<file path="src/rtl/ddr2_host_pkg.sv">
// Shared definitions for the dram_controller host-port master: state encoding
// and default bus widths matching the controller's address/data ports.
package ddr2_host_pkg;

  localparam int ADDR_W_DEF = 23;
  localparam int DATA_W_DEF = 8;

  typedef enum logic [2:0] {
    WAIT_INIT,
    IDLE,
    SETUP,
    WAIT_BUSY,
    WAIT_DONE,
    RELEASE
  } state_t;

endpackage

</file>
<file path="src/rtl/ddr2_host_port_master.sv">
// Turns a valid/ready byte request stream into the CEb/WEb/ready handshake of
// dram_controller's SRAM-style port, with setup/recovery spacing and timeouts.
module ddr2_host_port_master
  import ddr2_host_pkg::*;
#(
  parameter int ADDR_W       = ADDR_W_DEF,
  parameter int DATA_W       = DATA_W_DEF,
  parameter int SETUP_CYC    = 1,
  parameter int RECOVERY_CYC = 2,
  parameter int TIMEOUT_CYC  = 1024
) (
  input  logic              clk,
  input  logic              reset,
  input  logic              init_done,
  input  logic              req_valid,
  output logic              req_ready,
  input  logic              req_we,
  input  logic [ADDR_W-1:0] req_addr,
  input  logic [DATA_W-1:0] req_wdata,
  output logic              rsp_valid,
  output logic [DATA_W-1:0] rsp_rdata,
  output logic              rsp_err,
  output logic              CEb,
  output logic              WEb,
  output logic [ADDR_W-1:0] addr,
  output logic [DATA_W-1:0] dout,
  output logic              dout_oe,
  input  logic [DATA_W-1:0] din,
  input  logic              ready
);

  // Wide enough for the timeout budget and for the 4-bit setup/recovery loads.
  localparam int CNT_W = ($clog2(TIMEOUT_CYC + 1) > 4) ? $clog2(TIMEOUT_CYC + 1) : 4;

  localparam logic [CNT_W-1:0] SETUP_LD    = CNT_W'(SETUP_CYC);
  localparam logic [CNT_W-1:0] RECOVERY_LD = CNT_W'(RECOVERY_CYC);
  localparam logic [CNT_W-1:0] TIMEOUT_LD  = CNT_W'(TIMEOUT_CYC);

  state_t           state;
  logic [CNT_W-1:0] cnt;
  logic             last_tick;
  logic             done_hit;
  logic             timeout_hit;

  // Phases are loaded with N and end on the edge where the count reads 1,
  // so each phase lasts exactly N cycles.
  assign last_tick   = (cnt == CNT_W'(1));
  assign done_hit    = (state == WAIT_DONE) && ready;
  assign timeout_hit = last_tick &&
                       (((state == WAIT_BUSY) && ready) ||
                        ((state == WAIT_DONE) && !ready));

  assign req_ready = (state == IDLE) && init_done && ready;

  // NOTE: every register here is state, so all updates use non-blocking
  // assignments; later assignments in the same edge override earlier defaults.
  always_ff @(posedge clk) begin
    if (reset) begin
      state     <= WAIT_INIT;
      cnt       <= '0;
      CEb       <= 1'b1;
      WEb       <= 1'b1;
      addr      <= '0;
      dout      <= '0;
      dout_oe   <= 1'b0;
      rsp_valid <= 1'b0;
      rsp_rdata <= '0;
      rsp_err   <= 1'b0;
    end else begin
      rsp_valid <= 1'b0;
      rsp_err   <= 1'b0;
      if (cnt != '0) cnt <= cnt - 1'b1;

      case (state)
        WAIT_INIT: if (init_done) state <= IDLE;
        IDLE: begin
          if (!init_done) begin
            state <= WAIT_INIT;
          end else if (req_valid && ready) begin
            addr <= req_addr;
            WEb  <= ~req_we;
            if (req_we) begin
              dout    <= req_wdata;
              dout_oe <= 1'b1;
            end
            cnt   <= SETUP_LD;
            state <= SETUP;
          end
        end
        SETUP: begin
          if (last_tick) begin
            CEb   <= 1'b0;
            cnt   <= TIMEOUT_LD;
            state <= WAIT_BUSY;
          end
        end
        WAIT_BUSY: begin
          if (!ready) begin
            cnt   <= TIMEOUT_LD;
            state <= WAIT_DONE;
          end
        end
        WAIT_DONE: ;
        RELEASE:   if (last_tick) state <= IDLE;
        default:   state <= WAIT_INIT;
      endcase

      // Normal completion and timeout abort share the bus release sequence.
      if (done_hit || timeout_hit) begin
        rsp_valid <= 1'b1;
        rsp_err   <= timeout_hit;
        rsp_rdata <= (done_hit && WEb) ? din : '0;
        CEb       <= 1'b1;
        WEb       <= 1'b1;
        dout_oe   <= 1'b0;
        cnt       <= RECOVERY_LD;
        state     <= RELEASE;
      end
    end
  end

endmodule

</file>
<file path="config.mk">
export PLATFORM = asap7
export DESIGN_NAME = ddr2_host_port_master
export DESIGN_NICKNAME = d
export VERILOG_FILES = /design/src/rtl/ddr2_host_pkg.sv /design/src/rtl/ddr2_host_port_master.sv
export SDC_FILE = /design/constraint.sdc
export NUM_CORES = 1
export LEC_CHECK = 0
export BUFFER_PORTS_ARGS = -buffer_cell BUFx2_ASAP7_75t_R
export CAP_MARGIN = 0
export CORE_MARGIN = 0.75
export CORE_UTILIZATION = 34
export CORNER = TC
export DETAILED_ROUTE_END_ITERATION = 16
export GPL_ROUTABILITY_DRIVEN = 0
export HOLD_SLACK_MARGIN = 12.0
export PLACE_DENSITY = 0.7
export SYNTH_ARGS = -nofsm -noshare
export SYNTH_HDL_FRONTEND = slang
export SYNTH_SLANG_ARGS = --single-unit
</file>
<file path="constraint.sdc">
# times in ps, capacitances in fF
create_clock -name clk -period 301 [get_ports clk]
set_input_delay 15.05 -clock clk [delete_from_list [all_inputs] [get_ports clk]]
set_output_delay 15.05 -clock clk [all_outputs]
set_load 5 [all_outputs]
</file>
==> flow_metrics.py, run 1 <==
metrics = {
    "clocking": {
        "clkLatencyLatePin_ps": 60,
        "cts_tree": "done",
        "cts_hold_buf": 90,
        "numCtsBuffers": 9,
        "cts.path.max_buffers": 2,
        "postCtsResizedCells": 0,
        "cts.sinks": 58,
        "h-tree-depth": 3,
        "cts.root.buffer_cell": "BUFx4",
        "path_clk_slew_ps": 20,
        "postCtsSetupBuffers": 0,
    },
    "timing": {
        "drv_slew": 0,
        "skew_ps": 3.77,
        "worst_slew_margin_rel": 0.791,
        "tightest_slew_ps": 67.0,
        "hold_violations": 0,
        "period_needed_ps": 273,
        "grt_setup_unrepaired": "false",
        "fin_crit_sh": 0.906,
        "setup_tns_ps": 0,
        "max_freq_ghz": 3.67,
        "setup_viol_count_final": 0,
    },
    "floorplan": {
        "die_h_um": 12.2,
        "rows": 39,
        "core_um2": 112,
        "io-pin-count": 90,
        "die_w_um": 12.2,
        "initial_core_util": 0.346,
        "die-area_um2": 148,
    },
    "synth": {
        "synth.area.top_cells": "DFFHQNx1 44%, OA211x2 9.6%, INVx1 5.9%",
        "synth_cell_types": 32,
        "synth.yosys.seq_area_share": 0.436,
        "avgSynthCellArea_um2": 0.131,
        "synth_ff_type": "DFFHQNx1",
        "synth_async_sr_flop_share": 0,
        "yosysTopAreaCell": "DFFHQNx1",
        "synth_top_area_share": 0.436,
        "synthCells": 295,
        "netlist_area_um2": 38.8,
        "synth-seq-cells": 58,
        "syn_nets": 340,
        "synth-warning-count": 1,
    },
    "power": {
        "ir_drop_uv": 5970,
        "pwr-share-seq": 0.393,
        "switchingPower_w": 0.000227,
        "combPwrFrac": 0.366,
        "fin_total_pwr_w": 0.000726,
        "p_sw_frac": 0.313,
        "p_int_w": 0.000499,
        "p_leak_nw": 54.6,
        "power_density_nw_per_um2": 13200,
        "pwr-share-clk": 0.241,
    },
    "critical_path": {
        "start_kind": "flop",
        "cp.required_ps": 356,
        "arrival_ps": 328,
        "r2r-start": "cnt[1]",
        "cp-end-kind": "flop",
        "crit_type": "flop to flop",
        "startpoint": "cnt[1]",
        "cp_max_fo": 9,
    },
    "drt": {
        "antenna_left": 0,
        "drtPass1Iterations": 2,
        "drc": 0,
        "drt-wirelength-per-cell_um": 1.61,
        "drtIter0Drc": 97,
        "vias": 3382,
        "wl_um": 899,
        "avgViaCountPerCell": 6.05,
    },
    "global_routing": {
        "grt_pass1_wl_mm": 1.47,
        "grt_usage": 0.0755,
        "grt_overflow": 0,
        "grt_pass1_vias": 3381,
        "grt_max_degree": 33,
    },
    "status": {
        "outcome": "completed",
    },
    "final_layout": {
        "nets": 523,
        "drive_gt1_frac": 0.599,
        "synthToLayoutAreaGrowth_pct": 42.0,
        "antenna-diode-count": 0,
    },
    "placement": {
        "io_buffers": 89,
        "dp_hpwl_um": 589,
    },
    "min_path": {
        "hold_class": "primary input to flop",
        "hp-start": "req_we",
    },
    "job": {
        "maxCapViolCount": 0,
    },
}
## path summary, 6_finish.rpt
check | slack (ps) | cells past startpoint | to
worst max register to register | 28 | 5 | cnt[9]
worst min register to register | 56 | 1 | CEb
worst min-delay path | 13 | 4 | WEb
worst max-delay path | 28 | 5 | cnt[9]
## cell usage after synthesis (2+ instances only)
| cell | instances |
|---|---|
| NAND3x1 | 2 |
| OA21x2 | 4 |
| OAI21x1 | 3 |
| AND4x1 | 8 |
| XNOR2x2 | 2 |
| AND2x2 | 9 |
| OR3x1 | 3 |
| AO21x1 | 16 |
| NAND2x1 | 9 |
| OR2x2 | 23 |
| NOR2x1 | 4 |
| AO32x1 | 8 |
| BUFx3 | 2 |
| OA211x2 | 32 |
| AND4x2 | 3 |
| OR4x2 | 4 |
| INVx1 | 52 |
| AND3x1 | 18 |
| AOI21x1 | 8 |
| BUFx2 | 10 |
| DFFHQNx1 | 58 |
| OR5x1 | 3 |
| BUFx6f | 5 |
## area by class of cell
type / instances / area, µm²
timing repair buffer: 190 / 14.1
fill: 491 / 56.9
inverter: 54 / 2.68
tap: 78 / 2.27
sequential: 58 / 16.9
multi-input combinational: 165 / 17.4
clock buffer: 13 / 1.56
clock inverter: 1 / 0.0729
## registers in the layout (all words and copies together) (netlist names)
name / flops
CEb: 1
rsp_rdata: 8
rsp_valid: 1
dout_oe: 1
rsp_err: 1
dout: 8
cnt: 11
state: 3
WEb: 1
addr: 23
## placed cells by master (no fill, tap or decap), types with 2 or more instances in the layout
master    netlist  routed
AND4x2          3       3
NOR2x1          4       4
AND2x2          9       9
BUFx2          10     179
OR4x2           4       4
AO32x1          8       8
XNOR2x2         2       2
OAI21x1         3       3
DFFHQNx1       58      58
AND4x1          8       8
OR3x1           3       3
BUFx3           2       9
OA21x2          4       4
AO21x1         16      16
OR2x2          23      23
BUFx4f          1       2
NAND3x1         2       2
BUFx6f          5       2
AND3x1         18      18
INVx1          52      52
BUFx10          0       2
BUFx4           0       9
NAND2x1         9       9
OR5x1           3       3
AOI21x1         8       8
OA211x2        32      32
## critical path, cell delays in order (launching register included)
cell and delay (ps):
DFFHQNx1 68, INVx1 23, OR4x2 55, OR5x1 49
AND4x2 30, OA211x2 42
## stage by stage
stage                     worst slack [ps]  cells   util  hold slack (ps)  instance area (µm²)
after floorplan                       34.3    295      -             22.0                 38.8
after global placement                34.3    455  0.418             39.0                 46.9
after detailed placement              31.8    455  0.418             39.4                 46.9
after CTS                             28.3    559  0.492             12.2                 55.1
after global routing                  21.5    559  0.492             12.8                 55.1
final                                 28.2    559  0.492             13.5                 55.1
## cell families (layout without fill, tap and decap cells)
logic type,Yosys count,count (layout),share of synthesized area
xor gates and xnor gates,3,3,0.0124
and+or+nand+nor,89,89,0.226
DFF,58,58,0.436
AOI/OAI and AO/OA,73,73,0.211
buffers and inverters,72,258,0.114
## power groups by stage
stage / Sequential [W] / Clock [W] / Combinational, W
detailed placement: 0.000294 / 0 / 0.000246
finish: 0.000285 / 0.000175 / 0.000266
floorplan: 0.000289 / 0 / 0.000228
global route: 0.000286 / 0.000186 / 0.000275
global placement: 0.000294 / 0 / 0.000245
CTS: 0.000285 / 0.000178 / 0.000264
## per-layer routing
metal / GRT usage / routed length (µm) / up-vias
M4: 0.0246 / 79 / 58
M1: - / - / 1370
M6: 0 / 0 / 0
M3: 0.153 / 436 / 201
M5: 0.0319 / 41 / 0
M2: 0.160 / 341 / 1753
M7: 0 / 0 / -
No activity file was read; power rests on OpenSTA's default activity.
==> inputs of run 2 (changes only) <==
- ABC_AREA: not set -> 1
- CTS_CLUSTER_SIZE: not set -> 30
- PLACE_DENSITY: 0.7 -> 0.69
==> flow_metrics.py, run 2 <==
metrics = {
    "floorplan": {
        "rows": 40,
        "die_w_um": 12.4,
        "die-area_um2": 153,
        "die_h_um": 12.4,
        "initial_core_util": 0.343,
        "io-pin-count": 90,
        "core_um2": 117,
    },
    "critical_path": {
        "cp.required_ps": 349,
        "slowest_delay_ps": 62,
        "arrival_ps": 336,
        "crit_path_top_delay_cell": "DFFHQNx1",
        "crit_buf_inv": 3,
        "cp_top_family": "buffers and inverters",
        "cp_max_fo": 24,
        "crit_top_cell": "OA21x2",
        "cp_cell_sequence": "INVx3, NAND2x2, NOR2x2, AND3x1, BUFx4f, OA21x2, OA21x2, BUFx2",
        "start_kind": "flop",
        "crit_type": "flop to flop",
        "cp-end-kind": "flop",
    },
    "final_layout": {
        "final_cell_mix": "205 x BUFx2, 67 x OA21x2, 60 x INVx1, 57 x DFFHQNx1, 24 x NAND2x1",
        "regMostFlops": "addr",
        "largest_reg_flops": 23,
        "nets": 572,
        "final_cell_count_no_fill": 611,
        "antenna-diode-count": 0,
        "largest_registers": "addr x23, cnt x11",
        "drive_gt1_frac": 0.625,
        "synthToLayoutAreaGrowth_pct": 46.9,
        "final_common_cell": "BUFx2",
    },
    "drt": {
        "wl_um": 874,
        "avgViaCountPerCell": 5.53,
        "drc": 0,
        "drt-wirelength-per-cell_um": 1.43,
        "drtPass1Iterations": 3,
        "antenna_left": 0,
        "drtIter0Drc": 42,
        "vias": 3377,
    },
    "clocking": {
        "cts.root.buffer_cell": "BUFx4",
        "path_clk_slew_ps": 19,
        "clkLatencyLatePin_ps": 59,
        "cts_tree": "done",
        "numCtsBuffers": 9,
        "cts.sinks": 58,
        "cts.path.max_buffers": 2,
        "h-tree-depth": 3,
    },
    "job": {
        "maxCapViolCount": 0,
    },
    "synth": {
        "yosysTopAreaCell": "DFFHQNx1",
        "yosysMostFrequentCell": "OA21x2",
        "synth-seq-cells": 58,
        "synth.area.top_cells": "DFFHQNx1 42%, OA21x2 17%, INVx1 6.5%",
        "synth_common_cells": "67 x OA21x2, 60 x INVx1, 58 x DFFHQNx1",
        "synthCells": 312,
        "avgSynthCellArea_um2": 0.129,
        "synth-warning-count": 1,
        "syn_nets": 357,
        "synth_cell_types": 28,
        "synth_async_sr_flop_share": 0,
        "synth.yosys.seq_area_share": 0.421,
        "synth_ff_type": "DFFHQNx1",
        "synth_top_area_share": 0.421,
        "netlist_area_um2": 40.2,
    },
    "timing": {
        "setup_viol_count_final": 0,
        "drv_slew": 0,
        "setup_tns_ps": 0,
        "period_needed_ps": 288,
        "fin_ws_ps": 12.5,
        "hold_violations": 0,
        "grt_setup_unrepaired": "false",
        "skew_ps": 3.20,
        "fin_crit_sh": 0.958,
        "max_freq_ghz": 3.47,
        "tightest_slew_ps": 93.6,
        "worst_slew_margin_rel": 0.707,
    },
    "global_routing": {
        "grt_max_degree": 28,
        "grt_usage": 0.0722,
        "grt_overflow": 0,
        "grt_pass1_wl_mm": 1.43,
        "grt_pass1_vias": 3372,
    },
    "placement": {
        "dp_slack_ps": 14.3,
        "dp_hpwl_um": 579,
        "io_buffers": 89,
        "placedCellCount": 477,
    },
    "min_path": {
        "hold_class": "primary input to flop",
    },
    "power": {
        "p_leak_nw": 59.3,
        "ir_drop_uv": 5160,
        "power_density_nw_per_um2": 13100,
    },
    "status": {
        "outcome": "completed",
    },
}
run 2: cell types whose count changed after synthesis, sizes merged, moves of 6 or more:
cell,before,now
AND3,19,7
AND4,11,0
AO21,16,5
AO32,8,0
BUF,18,12
INV,53,66
NAND2,9,35
NOR2,4,18
OA21,4,67
OA211,32,0
OAI22,0,8
OR2,23,0
run 2: timing repair:
action,in CTS,in global routing
resized for setup,0,2
hold endpoints to repair,42,9
endpoints found under the setup margin,0,27
hold buffers,102,13
setup buffers,0,4
run 2: metal layers:
metal,global-route usage,up-vias,share of wire,wire length (µm)
M5,0.0316,0,0.043,38
M3,0.142,180,0.48,418
M6,0,0,0,0
M4,0.0258,50,0.10,87
M1,-,1415,-,-
M7,0,-,0,0
M2,0.155,1732,0.38,329
run 2: layout make-up:
cell class	count	area (µm²)
Fill cell	578	58.2
Multi-Input combinational cell	176	18.9
Sequential cell	58	16.9
Timing Repair Buffer	216	16.2
Inverter	66	3.05
Tap cell	80	2.33
Clock buffer	14	1.55
Clock inverter	1	0.0729
run 2: where the power goes:
part / switching (W) / leakage (nW) / total, W / internal, W
Combinational: 0.000170 / 44.6 / 0.000311 / 0.000141
Clock: 0.0000789 / 1.94 / 0.000169 / 0.0000900
Sequential: 0.0000200 / 12.8 / 0.000289 / 0.000270
run 2: kinds of logic after synthesis:
kind of cell / synth area share
and+or+nand+nor: 0.198
DFF: 0.421
xor gates and xnor gates: 0.00799
AOI/OAI and AO/OA: 0.265
buffers and inverters: 0.109
run 2: tightest hold or removal path: stages:
cell     delay, ps
BUFx2           15
NAND2x1         10
AOI22x1         11
NAND2x1         14
OAI21x1         14
AOI21x1         10
run 2: final timing paths:
path | end | slack (ps) | cells after the start | from
worst max-delay path | addr[4] | 13 | 8 | state[0]
worst min-delay path | state[2] | 14 | 6 | req_valid
worst max register to register | addr[4] | 13 | 8 | state[0]
worst min register to register | rsp_rdata[3] | 50 | 1 | rsp_rdata[3]
run 2: through the flow:
step / utilization / power [W] / area [µm²] / hold WS, ps
floorplan: - / 0.000539 / 40.2 / 24.4
global placement: 0.414 / 0.000578 / 48.5 / 42.5
detailed placement: 0.414 / 0.000580 / 48.5 / 42.5
CTS: 0.491 / 0.000768 / 57.6 / -9.55
global route: 0.503 / 0.000799 / 59.0 / 14.7
finish: 0.503 / 0.000770 / 59.0 / 14.2
==> inputs of run 3 (changes only) <==
- SETUP_SLACK_MARGIN: not set -> 30.0
==> flow_metrics.py, run 3 (synthesis gave the netlist of run 2 again) <==
metrics = {
    "critical_path": {
        "cp-end-kind": "flop",
        "cp_num_cells": 9,
        "crit_top_cell": "NAND2x1",
        "slowest_delay_ps": 61,
        "crit_type": "flop to flop",
        "cp_max_fo": 4,
        "cp_top_family": "simple AND/OR/NAND/NOR gates",
        "cp.required_ps": 348,
        "arrival_ps": 311,
        "start_kind": "flop",
        "cp_cell_sequence": "BUFx3, NAND2x1, INVx1, NAND2x1, NOR2x1, AND2x2, NAND2x1, XNOR2x2, NOR3x1",
        "crit_path_top_delay_cell": "DFFHQNx1",
        "worst-r2r-cell-count": 9,
        "crit_buf_inv": 2,
    },
    "placement": {
        "io_buffers": 89,
        "dp_hpwl_um": 579,
        "placedCellCount": 477,
    },
    "timing": {
        "fin_crit_sh": 0.879,
        "setup_viol_count_final": 0,
        "period_needed_ps": 265,
        "max_freq_ghz": 3.78,
        "hold_violations": 0,
        "worst_slew_margin_rel": 0.712,
        "grt_setup_unrepaired": "true",
        "drv_slew": 0,
        "skew_ps": 3.75,
        "setup_tns_ps": 0,
        "tightest_slew_ps": 92.1,
    },
    "global_routing": {
        "grt_usage": 0.0735,
        "grt_overflow": 0,
        "grt_pass1_wl_mm": 1.44,
        "grt_pass1_vias": 3345,
        "grt_max_degree": 28,
    },
    "final_layout": {
        "nets": 579,
        "final_common_cell": "BUFx2",
        "drive_gt1_frac": 0.636,
        "final_util": 0.512,
        "final_cell_count_no_fill": 618,
        "fillerInstances": 546,
        "final_cell_mix": "203 x BUFx2, 67 x OA21x2, 60 x INVx1, 57 x DFFHQNx1, 22 x NAND2x1",
        "largest_registers": "addr x23, cnt x11",
        "largest_reg_flops": 23,
        "synthToLayoutAreaGrowth_pct": 49.4,
        "antenna-diode-count": 0,
        "regMostFlops": "addr",
    },
    "clocking": {
        "cts_tree": "done",
        "cts.sinks": 58,
        "cts.path.max_buffers": 2,
        "cts.root.buffer_cell": "BUFx4",
        "clkLatencyLatePin_ps": 60,
        "path_clk_slew_ps": 20,
        "numCtsBuffers": 9,
        "h-tree-depth": 3,
    },
    "drt": {
        "antenna_left": 0,
        "dr_wl_m4_um": 88,
        "wl_m2_um": 337,
        "avgViaCountPerCell": 5.56,
        "drtPass1Iterations": 3,
        "wl_um": 902,
        "dr_wl_m3_um": 442,
        "drc": 0,
        "vias": 3436,
        "drt-wirelength-per-cell_um": 1.46,
        "drtIter0Drc": 41,
    },
    "power": {
        "ir_drop_uv": 5140,
        "switchingPower_w": 0.000278,
        "pwr-share-seq": 0.362,
        "p_int_w": 0.000518,
        "fin_total_pwr_w": 0.000796,
        "pwr-share-clk": 0.212,
        "power_density_nw_per_um2": 13300,
        "p_sw_frac": 0.350,
        "combPwrFrac": 0.426,
        "p_leak_nw": 60.1,
    },
    "floorplan": {
        "core_um2": 117,
        "die-area_um2": 153,
        "initial_core_util": 0.343,
        "io-pin-count": 90,
        "die_h_um": 12.4,
        "rows": 40,
        "die_w_um": 12.4,
    },
    "min_path": {
        "worstHoldPathCells": 4,
        "hold_class": "primary input to flop",
    },
    "job": {
        "maxCapViolCount": 0,
    },
    "status": {
        "outcome": "completed",
    },
}
## run 3: cell count changes in the layout (fill, tap and decap cells not counted), sizes merged
cell | before | now
BUF | 230 | 237
## run 3: what timing repair did
item | CTS | global route
pin swaps | 3 | 5
setup buffers | 7 | 5
hold buffers | 101 | 12
setup endpoints to repair | 39 | 39
endpoints found under the hold margin | 45 | 12
cloned | 0 | 1
gates resized for setup | 2 | 11
## run 3: layout make-up
class | instances | area (µm²) | share of cell area
Inverter | 66 | 3.06 | 0.0510
Tap cell | 80 | 2.33 | 0.0389
Timing Repair Buffer | 223 | 17.0 | 0.284
Clock inverter | 1 | 0.0729 | 0.00122
Clock buffer | 14 | 1.55 | 0.0258
Sequential cell | 58 | 16.9 | 0.282
Multi-Input combinational cell | 176 | 19.0 | 0.317
## run 3: through the flow
stage | hold WS, ps | cell area [µm²] | setup WS [ps]
6_report | 15.1 | 60.0 | 36.4
3_3_place_gp | 42.5 | 48.5 | 15.3
4_1_cts | 9.73 | 58.3 | 32.3
2_1_floorplan | 24.4 | 40.2 | 38.5
3_5_place_dp | 42.5 | 48.5 | 14.3
5_1_grt | 12.4 | 60.0 | 27.7
## run 3: path summary, 6_finish.rpt
kind,startpoint,endpoint,slack (ps)
max reg2reg,cnt[1],cnt[7],36
min,req_addr[6],addr[6],15
min reg2reg,rsp_rdata[3],rsp_rdata[3],50
max,cnt[1],cnt[7],36
## run 3: power by group through the flow
stage,registers (W),logic [W],clock network [W]
floorplan,0.000297,0.000241,0
global placement,0.000298,0.000280,0
detailed placement,0.000298,0.000282,0
CTS,0.000288,0.000307,0.000172
global route,0.000289,0.000354,0.000180
finish,0.000288,0.000339,0.000169
## run 3: tightest hold or removal path: stages
cell and delay (ps):
BUFx2 15, BUFx2 18, BUFx2 18, OA21x2 22
## run 3: per-layer routing
metal | vias to the layer above | track usage | share of wire
M6 | 0 | 0 | 0
M3 | 191 | 0.147 | 0.49
M2 | 1762 | 0.157 | 0.37
M5 | 0 | 0.0316 | 0.037
M1 | 1429 | - | -
M4 | 54 | 0.0253 | 0.098
M7 | - | 0 | 0
